==> src/rtl/serial_crc_ccitt_pkg.sv <==
// Shared CRC-16/CCITT-FALSE constants and a one-bit step function.
// Checkers and scoreboards can reuse crc_ccitt_step.
package crc_pkg;

    localparam int          CCITT_W    = 16;
    localparam logic [15:0] CCITT_POLY = 16'h1021;
    localparam logic [15:0] CCITT_SEED = 16'hFFFF;

    function automatic logic [15:0] crc_ccitt_step(input logic [15:0] crc, input logic din);
        logic fb;
        fb = din ^ crc[15];
        return {crc[14:0], 1'b0} ^ (fb ? CCITT_POLY : 16'h0000);
    endfunction

endpackage

==> src/rtl/serial_crc_ccitt_lfsr_stage.sv <==
// Combinational next remainder for one MSB-first input bit of a Galois-form CRC.
module crc_lfsr_stage #(
    parameter int               CRC_W = 16,
    parameter logic [CRC_W-1:0] POLY  = 16'h1021
) (
    input  logic [CRC_W-1:0] i_crc,
    input  logic             i_bit,
    output logic [CRC_W-1:0] o_crc
);

    logic w_fb;

    assign w_fb  = i_bit ^ i_crc[CRC_W-1];
    assign o_crc = {i_crc[CRC_W-2:0], 1'b0} ^ ({CRC_W{w_fb}} & POLY);

endmodule

==> src/rtl/serial_crc_ccitt.sv <==
// Bit-serial CRC-16/CCITT-FALSE generator/checker; crc_out is the running remainder.
module serial_crc_ccitt
    import crc_pkg::*;
#(
    parameter int               CRC_W = CCITT_W,
    parameter logic [CRC_W-1:0] POLY  = CCITT_POLY,
    parameter logic [CRC_W-1:0] SEED  = CCITT_SEED
) (
    input  logic             clk,
    input  logic             reset,
    input  logic             enable,
    input  logic             init,
    input  logic             data_in,
    output logic [CRC_W-1:0] crc_out
);

    logic [CRC_W-1:0] r_crc;
    logic [CRC_W-1:0] w_crc_next;

    crc_lfsr_stage #(
        .CRC_W (CRC_W),
        .POLY  (POLY)
    ) u_stage (
        .i_crc (r_crc),
        .i_bit (data_in),
        .o_crc (w_crc_next)
    );

    // init outranks enable, so a bit presented alongside init is dropped
    always_ff @(posedge clk or negedge reset) begin
        if (!reset) begin
            r_crc <= SEED;
        end else if (init) begin
            r_crc <= SEED;
        end else if (enable) begin
            r_crc <= w_crc_next;
        end
    end

    assign crc_out = r_crc;

endmodule

==> config.mk <==
export PLATFORM = ihp-sg13g2
export DESIGN_NAME = serial_crc_ccitt
export DESIGN_NICKNAME = d
export VERILOG_FILES = /design/src/rtl/serial_crc_ccitt_pkg.sv /design/src/rtl/serial_crc_ccitt_lfsr_stage.sv /design/src/rtl/serial_crc_ccitt.sv
export SDC_FILE = /design/constraint.sdc
export NUM_CORES = 1
export LEC_CHECK = 0
export ABC_AREA = 1
export BUFFER_PORTS_ARGS = -buffer_cell sg13g2_buf_1
export CAP_MARGIN = 20
export CORE_MARGIN = 30
export CORE_UTILIZATION = 35
export DETAILED_ROUTE_END_ITERATION = 8
export GPL_ROUTABILITY_DRIVEN = 0
export PLACE_DENSITY = 0.58
export SYNTH_ARGS = -nofsm -noshare
export SYNTH_HDL_FRONTEND = slang
export SYNTH_HIERARCHICAL = 1
export SYNTH_SLANG_ARGS = --single-unit
==> constraint.sdc <==
create_clock -name clk -period 0.95 [get_ports clk]
set_input_delay 0.1425 -clock clk [delete_from_list [all_inputs] [get_ports clk]]
set_output_delay 0.1425 -clock clk [all_outputs]
set_load 0.01 [all_outputs]
# ---- After elaboration in Yosys (flattened, before gate mapping)
# Cells that the tools add are included.
dict set report totals {
  regBits 16
  latch_bits 0
  ramBits 0
  romBits 0
  inputBits 5
  output_inout_bits 16
  word_cells 6
  mem_count 0
}
dict set report classes {
  addsub 0
  multipliers 0
  div 0
  n_lt_le_gt_ge 0
  n_eq_ne 0
  shifts 0
  n_mux 2
  bitwise_logic 2
  reduce_logical 1
}
# op n
set op_table {}
lappend op_table {{$mux W16} 2}
lappend op_table {{$xor A16 B13 Y16} 1}
lappend op_table {{$reduce_bool A2 Y1} 1}
lappend op_table {{$xor A1 B1 Y1} 1}

# ---- Longest topological paths before layout
# Gate-level depths: netlist of run 1.
dict set report logic_depth {
  ltp_word 4
  depth_mapped 8
  ltp_nobuf 8
}

# ---- Hierarchy
# Netlist of run 1, hierarchy kept.
# module n_inst cells_each area_each_um2 seq_area_each_um2
set by_module_without_submodules {}
lappend by_module_without_submodules {serial_crc_ccitt 1 102 1415.2 783.8}
lappend by_module_without_submodules {crc_lfsr_stage 1 28 205.0 0.0}

# ---- Least setup slack after synthesis of run 1
# No wires, ideal clock.
dict set report synth_timing {
  path_type {register to register}
  from {register r_crc[15], in the netlist crc_out[15]}
  to {register r_crc[0], in the netlist crc_out[0]}
  setup_ps 117
  arrival_ps 597
  required_ps 833
  path_slack_ps 236
  stages_incl_launch_ff 8
  n_path_buf 1
  period_less_slack_ps 714
  cell_sequence {dfrbpq_1 inv_1 xnor2_1 inv_1 buf_1 inv_1 nand3_1 nand2_1}
}
dict set report synth_via {
  elab_chain_len 4
}
# item line
set synth_lines {}
lappend synth_lines {{start, declared} serial_crc_ccitt.sv:17} ;# logic [CRC_W-1:0] r_crc;
lappend synth_lines {{start signal, assigned} serial_crc_ccitt.sv:36} ;# r_crc <= w_crc_next;
lappend synth_lines {{$xor A1 B1 Y1} serial_crc_ccitt_lfsr_stage.sv:13} ;# assign w_fb = i_bit ^ i_crc[CRC_W-1];
lappend synth_lines {{via u_stage.w_fb} serial_crc_ccitt_lfsr_stage.sv:11} ;# logic w_fb;
lappend synth_lines {{$xor A16 B13 Y16} serial_crc_ccitt_lfsr_stage.sv:14} ;# assign o_crc = {i_crc[CRC_W-2:0], 1'b0} ^ ({CRC_W{w_fb}} & POLY);
lappend synth_lines {{via w_crc_next[0]} serial_crc_ccitt.sv:18} ;# logic [CRC_W-1:0] w_crc_next;
lappend synth_lines {{$mux W16} serial_crc_ccitt.sv:35} ;# end else if (enable) begin
lappend synth_lines {{$mux W16} serial_crc_ccitt.sv:33} ;# end else if (init) begin
# The timed path passes the listed nets, and every way through them passes these cells. The select of a mux whose other input is x is not followed.
# A chain may end at the register's enable or synchronous reset.

# ---- Worst setup path after layout of run 1
dict set report layout_timing {
  from {register r_crc[15], in the netlist crc_out[15]}
  to {register r_crc[12], in the netlist crc_out[12]}
}
dict set report layout_via {
  elab_chain_len 4
}
# item line
set layout_lines {}
lappend layout_lines {{$xor A1 B1 Y1} serial_crc_ccitt_lfsr_stage.sv:13}
lappend layout_lines {{$xor A16 B13 Y16} serial_crc_ccitt_lfsr_stage.sv:14}
lappend layout_lines {{via w_crc_next[12]} serial_crc_ccitt.sv:18}
lappend layout_lines {{$mux W16} serial_crc_ccitt.sv:35}
lappend layout_lines {{$mux W16} serial_crc_ccitt.sv:33}
# The timed path passes the listed nets, and every way through them passes these cells. The select of a mux whose other input is x is not followed.

==> results of run 1 <==
how the worst max path moves through the flow:
stage	cells after the start	slack [ns]	startpoint	endpoint
after floorplan	7	0.24	crc_out[15]	crc_out[0]
after global placement	7	0.20	crc_out[15]	crc_out[12]
after detailed placement	5	0.20	enable	crc_out[2]
after CTS	7	0.18	crc_out[15]	crc_out[12]
after global routing	7	0.1	crc_out[15]	crc_out[12]
final	7	0.19	crc_out[15]	crc_out[12]
synth_stat cells:
| cell | number | area [sq um] |
|---|---|---|
| nand3_1 | 18 | 163 |
| nand2_1 | 38 | 276 |
| nor2_2 | 1 | 10.9 |
| buf_8 | 2 | 47.2 |
| xnor2_1 | 1 | 14.5 |
| dfrbpq_1 | 16 | 784 |
| inv_1 | 37 | 201 |
| inv_2 | 1 | 7.26 |
| buf_1 | 16 | 116 |
per-stage QoR:
step	cells	cell area (sq um)	power, mW	hold slack, ns
after floorplan	130	1620	0.993	0.240
after global placement	141	1670	1.02	0.285
after detailed placement	141	1670	1.02	0.285
after CTS	146	1720	1.27	0.192
after global routing	146	1720	1.30	0.190
final	146	1720	1.25	0.193
final cells by class:
class,count,area (sq um)
clock buffer,5,45.4
fill,302,2630
inverter,38,209
multi-input combinational,58,464
sequential,16,784
timing repair buffer,29,216
where the power goes:
part / switching [mW] / internal (mW)
Combinational: 0.0506 / 0.0237
Sequential: 0.00449 / 0.924
Clock: 0.144 / 0.104
Total: 0.199 / 1.05
critical path: stages, from the launching register on:
cell	delay [ns]
dfrbpq_1	0.19
inv_1	0.06
xnor2_1	0.13
nand2_1	0.05
nand2_1	0.05
inv_1	0.04
nand3_1	0.08
nand2_1	0.05
cells in the final DEF (no fill, tap or decap):
master / Yosys / final
dfrbpq_1: 16 / 16
nand3_1: 18 / 18
buf_1: 16 / 26
nor2_2: 1 / 1
xnor2_1: 1 / 1
inv_1: 37 / 37
inv_2: 1 / 1
nand2_1: 38 / 38
buf_2: 0 / 8
per-layer routing:
layer	vias up	share of wire [%]	wire length, um	global-route usage (%)
Metal2	314	50	1430	5.98
Metal5	-	0	0	0
Metal3	0	50	1440	4.84
Metal1	402	-	-	-
Metal4	0	0	0	0
cell families after synthesis:
logic type / count (synthesis) / share of synthesized area (%)
AND/OR/NAND/NOR: 57 / 27.8
flip-flops: 16 / 48.4
buffers and inverters: 56 / 23.0
XOR/XNOR: 1 / 0.896
==> summary.md, run 1 <==
| Metric | Value |
|---|---|
| Reg2Reg Launch Point | crc_out[15] |
| Critical Path AT | between 0.8 and 0.9 ns |
| Setup Skew | roughly 0.007 ns |
| VDD IR max | slightly below 9 mV |
| Dpl hpwl | about 2.4 mm |
| Root buffer cell | buf_2 |
| Worst setup EP type | register |
| Vias in the first global route | slightly below 800 |
| Flip-flop count of the largest register after layout | 16 |
| Core ar. | roughly 0.0043 sq mm |
| Worst slew pin tran | roughly 0.16 ns |
| Rows | 17 |
| H-tree level count | 2 |
| Clock Tree Buf Depth | 2 |
| Core Util, Final | about 40% |
| Clock sinks | 16 |
| DR WL/cell | roughly 20 um |
| Die Height | 128 um |
| Tap Cells | 0 |
| Kind of start point of the critical path | register |
| Initial antenna violation count | 0 |
| Register-to-register path setup slack | approximately 0.19 ns |
| Fraction of layout cells with a size suffix above 1 | 6.85% |
| Clock latency on the worst-skew pair | between 0.15 and 0.2 ns |
| Post-route ant nets | 0 |
| Routed WL | about 2.9 mm |
| Max Cap Viol | 0 |
| Fmax | roughly 1300 MHz |
| Starting Density | approximately 37% |
| Power per cell area | 728 mW/mm^2 |
| Vias/cell | 4.90 |
| Nets | ~150 |
| Post-CTS setup buffer count | 0 |
| Setup-failing EPs final | 0 |
| GRT Total Usage | around 2.7% |
| Final Max Tran Viols | 0 |
| Tcrit/Tclk final | 80.1% |
| Avg Inst Size Synth | between 10 and 15 sq um |
| Max-fanout violation count | 0 |
| Vias | about 720 |
| Pin count of the biggest net entering global routing | 8 |
| CP Max Fanout | 4 |
| Setup TNS | 0 ns |
| Yosys cell types | 9 |
| Critical path class | reg2reg |
| Setup WS post-layout | 0.189 ns |
| Die width | roughly 130 um |
| Boundary pin count | 21 |
| CTS resizes | 0 |
| Post-Syn Area | roughly 0.0016 sq mm |
| First-iteration detailed-routing DRC count | 13 |
| Clk slew on worst S/H paths | about 0.050 ns |
| CP Data Required Time | a little over 1 ns |
| Outcome | finished clean |
| Drc violations | 0 |
| Ys Warns | 4 |
| First-pass detailed-route iteration total | 4 |
| Final Hold Fails | 0 |
| RSZ-0062 raised after global routing | no |
| Mapped Cells | 130 |
| CTS tree | done |
| Slew HR | a little over nine tenths |
| TritonCTS Buffers | 5 |
| Post-Syn Nets | approximately 140 |
| Reg2reg end | crc_out[12] |
| Dpl ws | between 0.15 and 0.2 ns |
| Global route overflow | 0 |
| Area Growth Syn to Fin | 6.05% |
| Hold WC Path Type | in2async |
| Minimum clock period | 0.761 ns |
| Worst reg-to-reg path cell count | 7 |
| Die ar. | approximately 0.016 sq mm |
| Leakage | between 150 and 200 nW |
| PortBufs | 20 |
| Yosys reg bits | 16 |
| N_diodes | 0 |
| Global-route wire length before repair | ~4.7 mm |
| Hold_buf cts | 0 |
| Post-synthesis sequential area ratio | around 48% |
Note: power is estimated with default switching activity, not from simulation.
==> run 2, diff against run 1 <==
--- a/config.mk
+++ b/config.mk
@@ -5,7 +5,7 @@
 export SDC_FILE = /design/constraint.sdc
 export NUM_CORES = 1
 export LEC_CHECK = 0
-export ABC_AREA = 1
+export ABC_AREA = 0
 export BUFFER_PORTS_ARGS = -buffer_cell sg13g2_buf_1
 export CAP_MARGIN = 20
 export CORE_MARGIN = 30
==> constraint.sdc (replaced) <==
create_clock -name clk -period 0.8 [get_ports clk]
set_input_delay 0.12 -clock clk [delete_from_list [all_inputs] [get_ports clk]]
set_output_delay 0.12 -clock clk [all_outputs]
set_load 0.01 [all_outputs]
==> summary.md, run 2 <==
| Metric | Value |
|---|---|
| Drc violations | 0 |
| Boundary pin count | 21 |
| VDD IR max | roughly 5.4 mV |
| CP Data Required Time | 0.86 ns |
| Starting Density | roughly 37% |
| Slowest stage cell on the critical path | dfrbpq_1 |
| First-iteration detailed-routing DRC count | 6 |
| Post-synthesis sequential area ratio | 48.3% |
| TritonCTS Buffers | 5 |
| Max stage delay on crit path | approximately 0.20 ns |
| Ys Warns | 4 |
| Clk slew on worst S/H paths | ~0.05 ns |
| Outcome | finished clean |
| Setup-failing EPs final | 0 |
| Global route overflow | 0 |
| Wire length on Metal2 | approximately 1.3 mm |
| Yosys reg bits | 16 |
| Worst slew pin tran | approximately 0.15 ns |
| Tap Cells | 0 |
| Most frequent cells in the layout | buf_1 (25), inv_1 (16), and2_1 (16), dfrbpq_1 (16), nor3_2 (15) |
| PortBufs | 20 |
| Rows | 17 |
| Post-CTS setup buffer count | 0 |
| Filler Cell Count | 286 |
| DR WL/cell | approximately 23 um |
| Die ar. | between 0.015 and 0.02 sq mm |
| CP Max Fanout | 3 |
| Hold WC Path Type | in2reg |
| Final Max Tran Viols | 0 |
| Core ar. | ~0.0043 sq mm |
| CTS resizes | 0 |
| Worst setup EP type | register |
| First-pass detailed-route iteration total | 2 |
| Avg Inst Size Synth | roughly 16 sq um |
| Setup Skew | roughly 0.0029 ns |
| Metal4 routed WL | 0 um |
| Dpl hpwl | 2.11 mm |
| Vias | 607 |
| WL Metal3 | approximately 1.3 mm |
| Placed Area | between 0.0015 and 0.002 sq mm |
| Area Growth Syn to Fin | 5.59% |
| Fin area | between 0.0015 and 0.002 sq mm |
| Max-fanout violation count | 0 |
| Final Hold Fails | 0 |
| Clock latency on the worst-skew pair | 0.19 ns |
| Flip-flop count of the largest register after layout | 16 |
| N_diodes | 0 |
| Clock sinks | 16 |
| Most frequent CP cell | xnor2_1 |
| Vias in the first global route | 700 |
| Routed WL | about 2.7 mm |
| Post-route ant nets | 0 |
| Mapped Cells | around 100 |
| Top FF cell, synth | dfrbpq_1 |
| Leakage | approximately 170 nW |
| Synth area leaders | dfrbpq_1 (48%), nor3_2 (14%), and2_1 (8.9%), buf_1 (6.3%), nor2_1 (6.3%) |
| Global-route wire length before repair | between 4 and 5 mm |
| Vias/cell | 5.14 |
| Minimum clock period | around 0.76 ns |
| Top cells by count, synth | inv_1 (17), and2_1 (16), dfrbpq_1 (16) |
| Kind of start point of the critical path | register |
| Commonest non-fill, non-tap cell in the layout | buf_1 |
| Post-Syn Nets | approximately 110 |
| Synth top area share | roughly half |
| Max Cap Viol | 0 |
| H-tree level count | 2 |
| Fin Hold WS | 0.123 ns |
| Die Height | about 130 um |
| CTS tree | done |
| Dominant cell type by area after synthesis | dfrbpq_1 |
| Critical path class | reg2reg |
| Hold_buf cts | 0 |
| Slew HR | ~94% |
| GRT Total Usage | between 2 and 3% |
| Crit-path cells | inv_2 -> xnor2_1 -> xnor2_1 -> and2_1 -> nor3_2 |
| Count leader, synth | inv_1 |
| Tcrit/Tclk final | 94.7% |
| Nets | ~130 |
| Post-Syn Area | between 0.0015 and 0.002 sq mm |
| Initial antenna violation count | 0 |
| Fmax | between 1000 and 1500 MHz |
| Root buffer cell | buf_2 |
| Clock Tree Buf Depth | 2 |
| RSZ-0062 raised after global routing | yes |
| Power per cell area | between 900 and 1000 mW/mm^2 |
| Pin count of the biggest net entering global routing | 9 |
| Die width | around 130 um |
| Critical Path AT | a little over 0.8 ns |
| Fraction of layout cells with a size suffix above 1 | between 20% and 30% |
| Yosys cell types | 11 |
-- run 2: worst paths after layout --
check | start | endpoint | slack, ns | cells after the start
max in group asynchronous | reset | crc_out[12] | 0.46 | 2
min in group asynchronous | reset | crc_out[2] | 0.16 | 1
setup reg to reg | crc_out[15] | crc_out[12] | 0.04 | 5
setup / recovery | crc_out[15] | crc_out[12] | 0.04 | 5
hold / removal | init | crc_out[3] | 0.12 | 2
hold reg to reg | crc_out[14] | crc_out[14] | 0.31 | 2
-- run 2: power by group --
group / internal, mW / switching (mW)
combinational: 0.0851 / 0.115
sequential: 1.14 / 0.0160
clock: 0.123 / 0.172
-- run 2: worst max-delay path, delay by kind of cell, from the launching register on --
kind / cells / cell delay, ns
xor+xnor: 2 / 0.25
flops: 1 / 0.20
simple gates: 2 / 0.14
buf+inv: 1 / 0.03
-- run 2: cell type report --
| cell class | count | area [sq um] | share of cell area (%) |
|---|---|---|---|
| Sequential cell | 16 | 784 | 45.8 |
| Multi-Input combinational cell | 51 | 566 | 33.1 |
| Timing Repair Buffer | 29 | 223 | 13.0 |
| Inverter | 17 | 94.3 | 5.51 |
| Clock buffer | 5 | 45.4 | 2.65 |
-- run 2: stage by stage --
step                      total power [mW]  util [%]  std cells  setup TNS [ns]  worst slack [ns]
after floorplan                       1.32         -        102               0            0.0674
after global placement                1.37      38.1        113               0            0.0710
after detailed placement              1.37      38.1        113               0            0.0552
after CTS                             1.67      39.2        118               0            0.0374
after global routing                  1.73      39.4        118         -0.0151           -0.0145
final                                 1.65      39.4        118               0            0.0423
-- run 2: logic make-up (layout without fill, tap and decap cells) --
family / count (synthesis) / in the layout / synth area share [%]
simple gates: 48 / 48 / 31.8
buf+inv: 35 / 51 / 17.2
xor+xnor: 3 / 3 / 2.68
flops: 16 / 16 / 48.3
-- run 2: layer usage --
| metal | share of wire, % | global-route usage, % | vias up |
|---|---|---|---|
| Metal1 | - | - | 342 |
| Metal2 | 50 | 5.64 | 265 |
| Metal3 | 50 | 4.60 | 0 |
| Metal4 | 0 | 0 | 0 |
| Metal5 | 0 | 0 | - |
==> run 3, diff against run 2 <==
--- a/config.mk
+++ b/config.mk
@@ -8,6 +8,7 @@
 export ABC_AREA = 0
 export BUFFER_PORTS_ARGS = -buffer_cell sg13g2_buf_1
 export CAP_MARGIN = 20
+export CORE_ASPECT_RATIO = 1.1
 export CORE_MARGIN = 30
 export CORE_UTILIZATION = 35
 export DETAILED_ROUTE_END_ITERATION = 8
==> summary.md, run 3 (same netlist as run 2, synthesis figures left out) <==
| Metric | Value |
|---|---|
| Outcome | finished clean |
| Drc violations | 0 |
| Worst Hold Path EP | crc_out[5] |
| Hold path start | init |
| Die Height | approximately 130 um |
| CP Data Required Time | about 0.86 ns |
| Metal4 routed WL | 23 um |
| Worst setup EP type | register |
| Max-fanout violation count | 0 |
| Global route overflow | 0 |
| Hold-critical path depth | 2 |
| Worst slew pin tran | 0.158 ns |
| Hold_buf cts | 0 |
| Final Hold Fails | 0 |
| Worst reg-to-reg path cell count | 5 |
| Clock latency on the worst-skew pair | about 0.18 ns |
| Clock sinks | 16 |
| Reg2reg end | crc_out[12] |
| Clk slew on worst S/H paths | roughly 0.05 ns |
| H-tree level count | 2 |
| Nets | between 100 and 150 |
| Leakage | roughly 170 nW |
| Most frequent CP cell | xnor2_1 |
| VDD IR max | between 7 and 8 mV |
| Fmax | roughly 1300 MHz |
| WL Metal3 | approximately 1.4 mm |
| Pin count of the biggest net entering global routing | 9 |
| Final Max Tran Viols | 0 |
| CP Max Fanout | 3 |
| Setup Skew | roughly 0.0033 ns |
| Critical path class | reg2reg |
| Root buffer cell | buf_2 |
| Vias in the first global route | roughly 700 |
| Dpl ws | ~0.032 ns |
| Max Cap Viol | 0 |
| Reg2Reg Launch Point | crc_out[15] |
| Tcrit/Tclk final | between 90% and 100% |
| Post-route ant nets | 0 |
| Placed Area | approximately 0.0016 sq mm |
| Minimum clock period | around 0.76 ns |
| Post-Place Cells | between 100 and 150 |
| Die width | ~120 um |
| Most frequent cells in the layout | buf_1 (22), inv_1 (16), and2_1 (16) |
| TritonCTS Buffers | 5 |
| N_diodes | 0 |
| CTS tree | done |
| Fraction of layout cells with a size suffix above 1 | 24.8% |
| Global-route wire length before repair | about 4.4 mm |
| DR WL/cell | between 20 and 25 um |
| Vias/cell | slightly above 5 |
| Layout Cells excl Fill | between 100 and 150 |
| Initial antenna violation count | 0 |
| Crit-path cells | inv_2 -> xnor2_1 -> xnor2_1 -> and2_1 -> nor3_2 |
| Crit path buffers/inverters | 1 |
| Setup TNS | 0 ns |
| Hold WC Path Type | in2reg |
| PortBufs | 20 |
| Slew HR | 93.7% |
| Boundary pin count | 21 |
| Wire length on Metal2 | 1.24 mm |
| Rows | 18 |
| Max stage delay on crit path | around 0.2 ns |
| First-pass detailed-route iteration total | 2 |
| Core ar. | between 0.004 and 0.005 sq mm |
| Setup-failing EPs final | 0 |
| Kind of start point of the critical path | register |
| Slowest stage cell on the critical path | dfrbpq_2 |
| Commonest non-fill, non-tap cell in the layout | buf_1 |
| Routed WL | ~2.7 mm |
| Tap Cells | 0 |
| Register-to-register path setup slack | 0.04 ns |
| Critical Path AT | approximately 0.82 ns |
| Die ar. | between 0.015 and 0.02 sq mm |
| Fin area | approximately 0.0017 sq mm |
| First-iteration detailed-routing DRC count | 14 |
| GRT Total Usage | 2.50% |
| Area Growth Syn to Fin | 4.70% |
| Starting Density | a little under two fifths |
| Dpl hpwl | 2.22 mm |
| RSZ-0062 raised after global routing | yes |
| Post-CTS setup buffer count | 0 |
| Vias | roughly 590 |
| Power per cell area | just under 1000 mW/mm^2 |
| Flip-flop count of the largest register after layout | 16 |
| Clock Tree Buf Depth | 2 |
| Setup WS post-layout | 0.0369 ns |
| Crit path max-delay family | XOR/XNOR gates |
-- run 3: cell types whose count changed in the layout (fill, tap and decap cells not counted), sizes merged --
| cell | previous run | this run |
|---|---|---|
| buf | 34 | 33 |
-- run 3: power by group --
group	total [mW]	switching [mW]	internal (mW)
registers	1.15	0.0161	1.14
logic	0.198	0.114	0.0839
clock network	0.297	0.173	0.124
-- run 3: final cells by class --
type	count	area [sq um]
fill	290	2680
sequential	16	786
multi-input combinational	51	559
timing repair buffer	28	214
inverter	17	94.3
clock buffer	5	45.4
-- run 3: worst max-delay path by stage --
stage	startpoint	to	depth (start not counted)
6_report	crc_out[15]	crc_out[12]	5
5_1_grt	crc_out[15]	crc_out[12]	5
4_1_cts	crc_out[15]	crc_out[12]	5
3_5_place_dp	crc_out[15]	crc_out[12]	5
3_3_place_gp	crc_out[15]	crc_out[12]	5
2_1_floorplan	crc_out[15]	crc_out[12]	5
-- run 3: worst reg2reg max path, stage by stage, from the launching register on --
cell and delay, ns:
dfrbpq_2 0.20, inv_2 0.03, xnor2_1 0.14, xnor2_1 0.12, and2_1 0.08, nor3_2 0.06
-- run 3: repair_timing --
action	CTS	global route
setup endpoints to repair	0	3
endpoints found under the hold margin	0	0
gates resized for setup	0	2
-- run 3: metrics by stage --
stage | total power [mW] | hold WS (ns) | util, %
after floorplan | 1.32 | 0.176 | -
after global routing | 1.72 | 0.107 | 38.8
final | 1.65 | 0.115 | 38.8
after global placement | 1.37 | 0.297 | 37.7
after detailed placement | 1.37 | 0.300 | 37.7
after CTS | 1.67 | 0.103 | 38.7
-- run 3: routing by layer --
| layer | share of wire [%] | up-vias | global-route usage [%] |
|---|---|---|---|
| Metal4 | 0.85 | 0 | 0 |
| Metal3 | 53 | 3 | 4.64 |
| Metal2 | 46 | 255 | 5.40 |
| Metal5 | 0 | - | 0 |
| Metal1 | - | 336 | - |
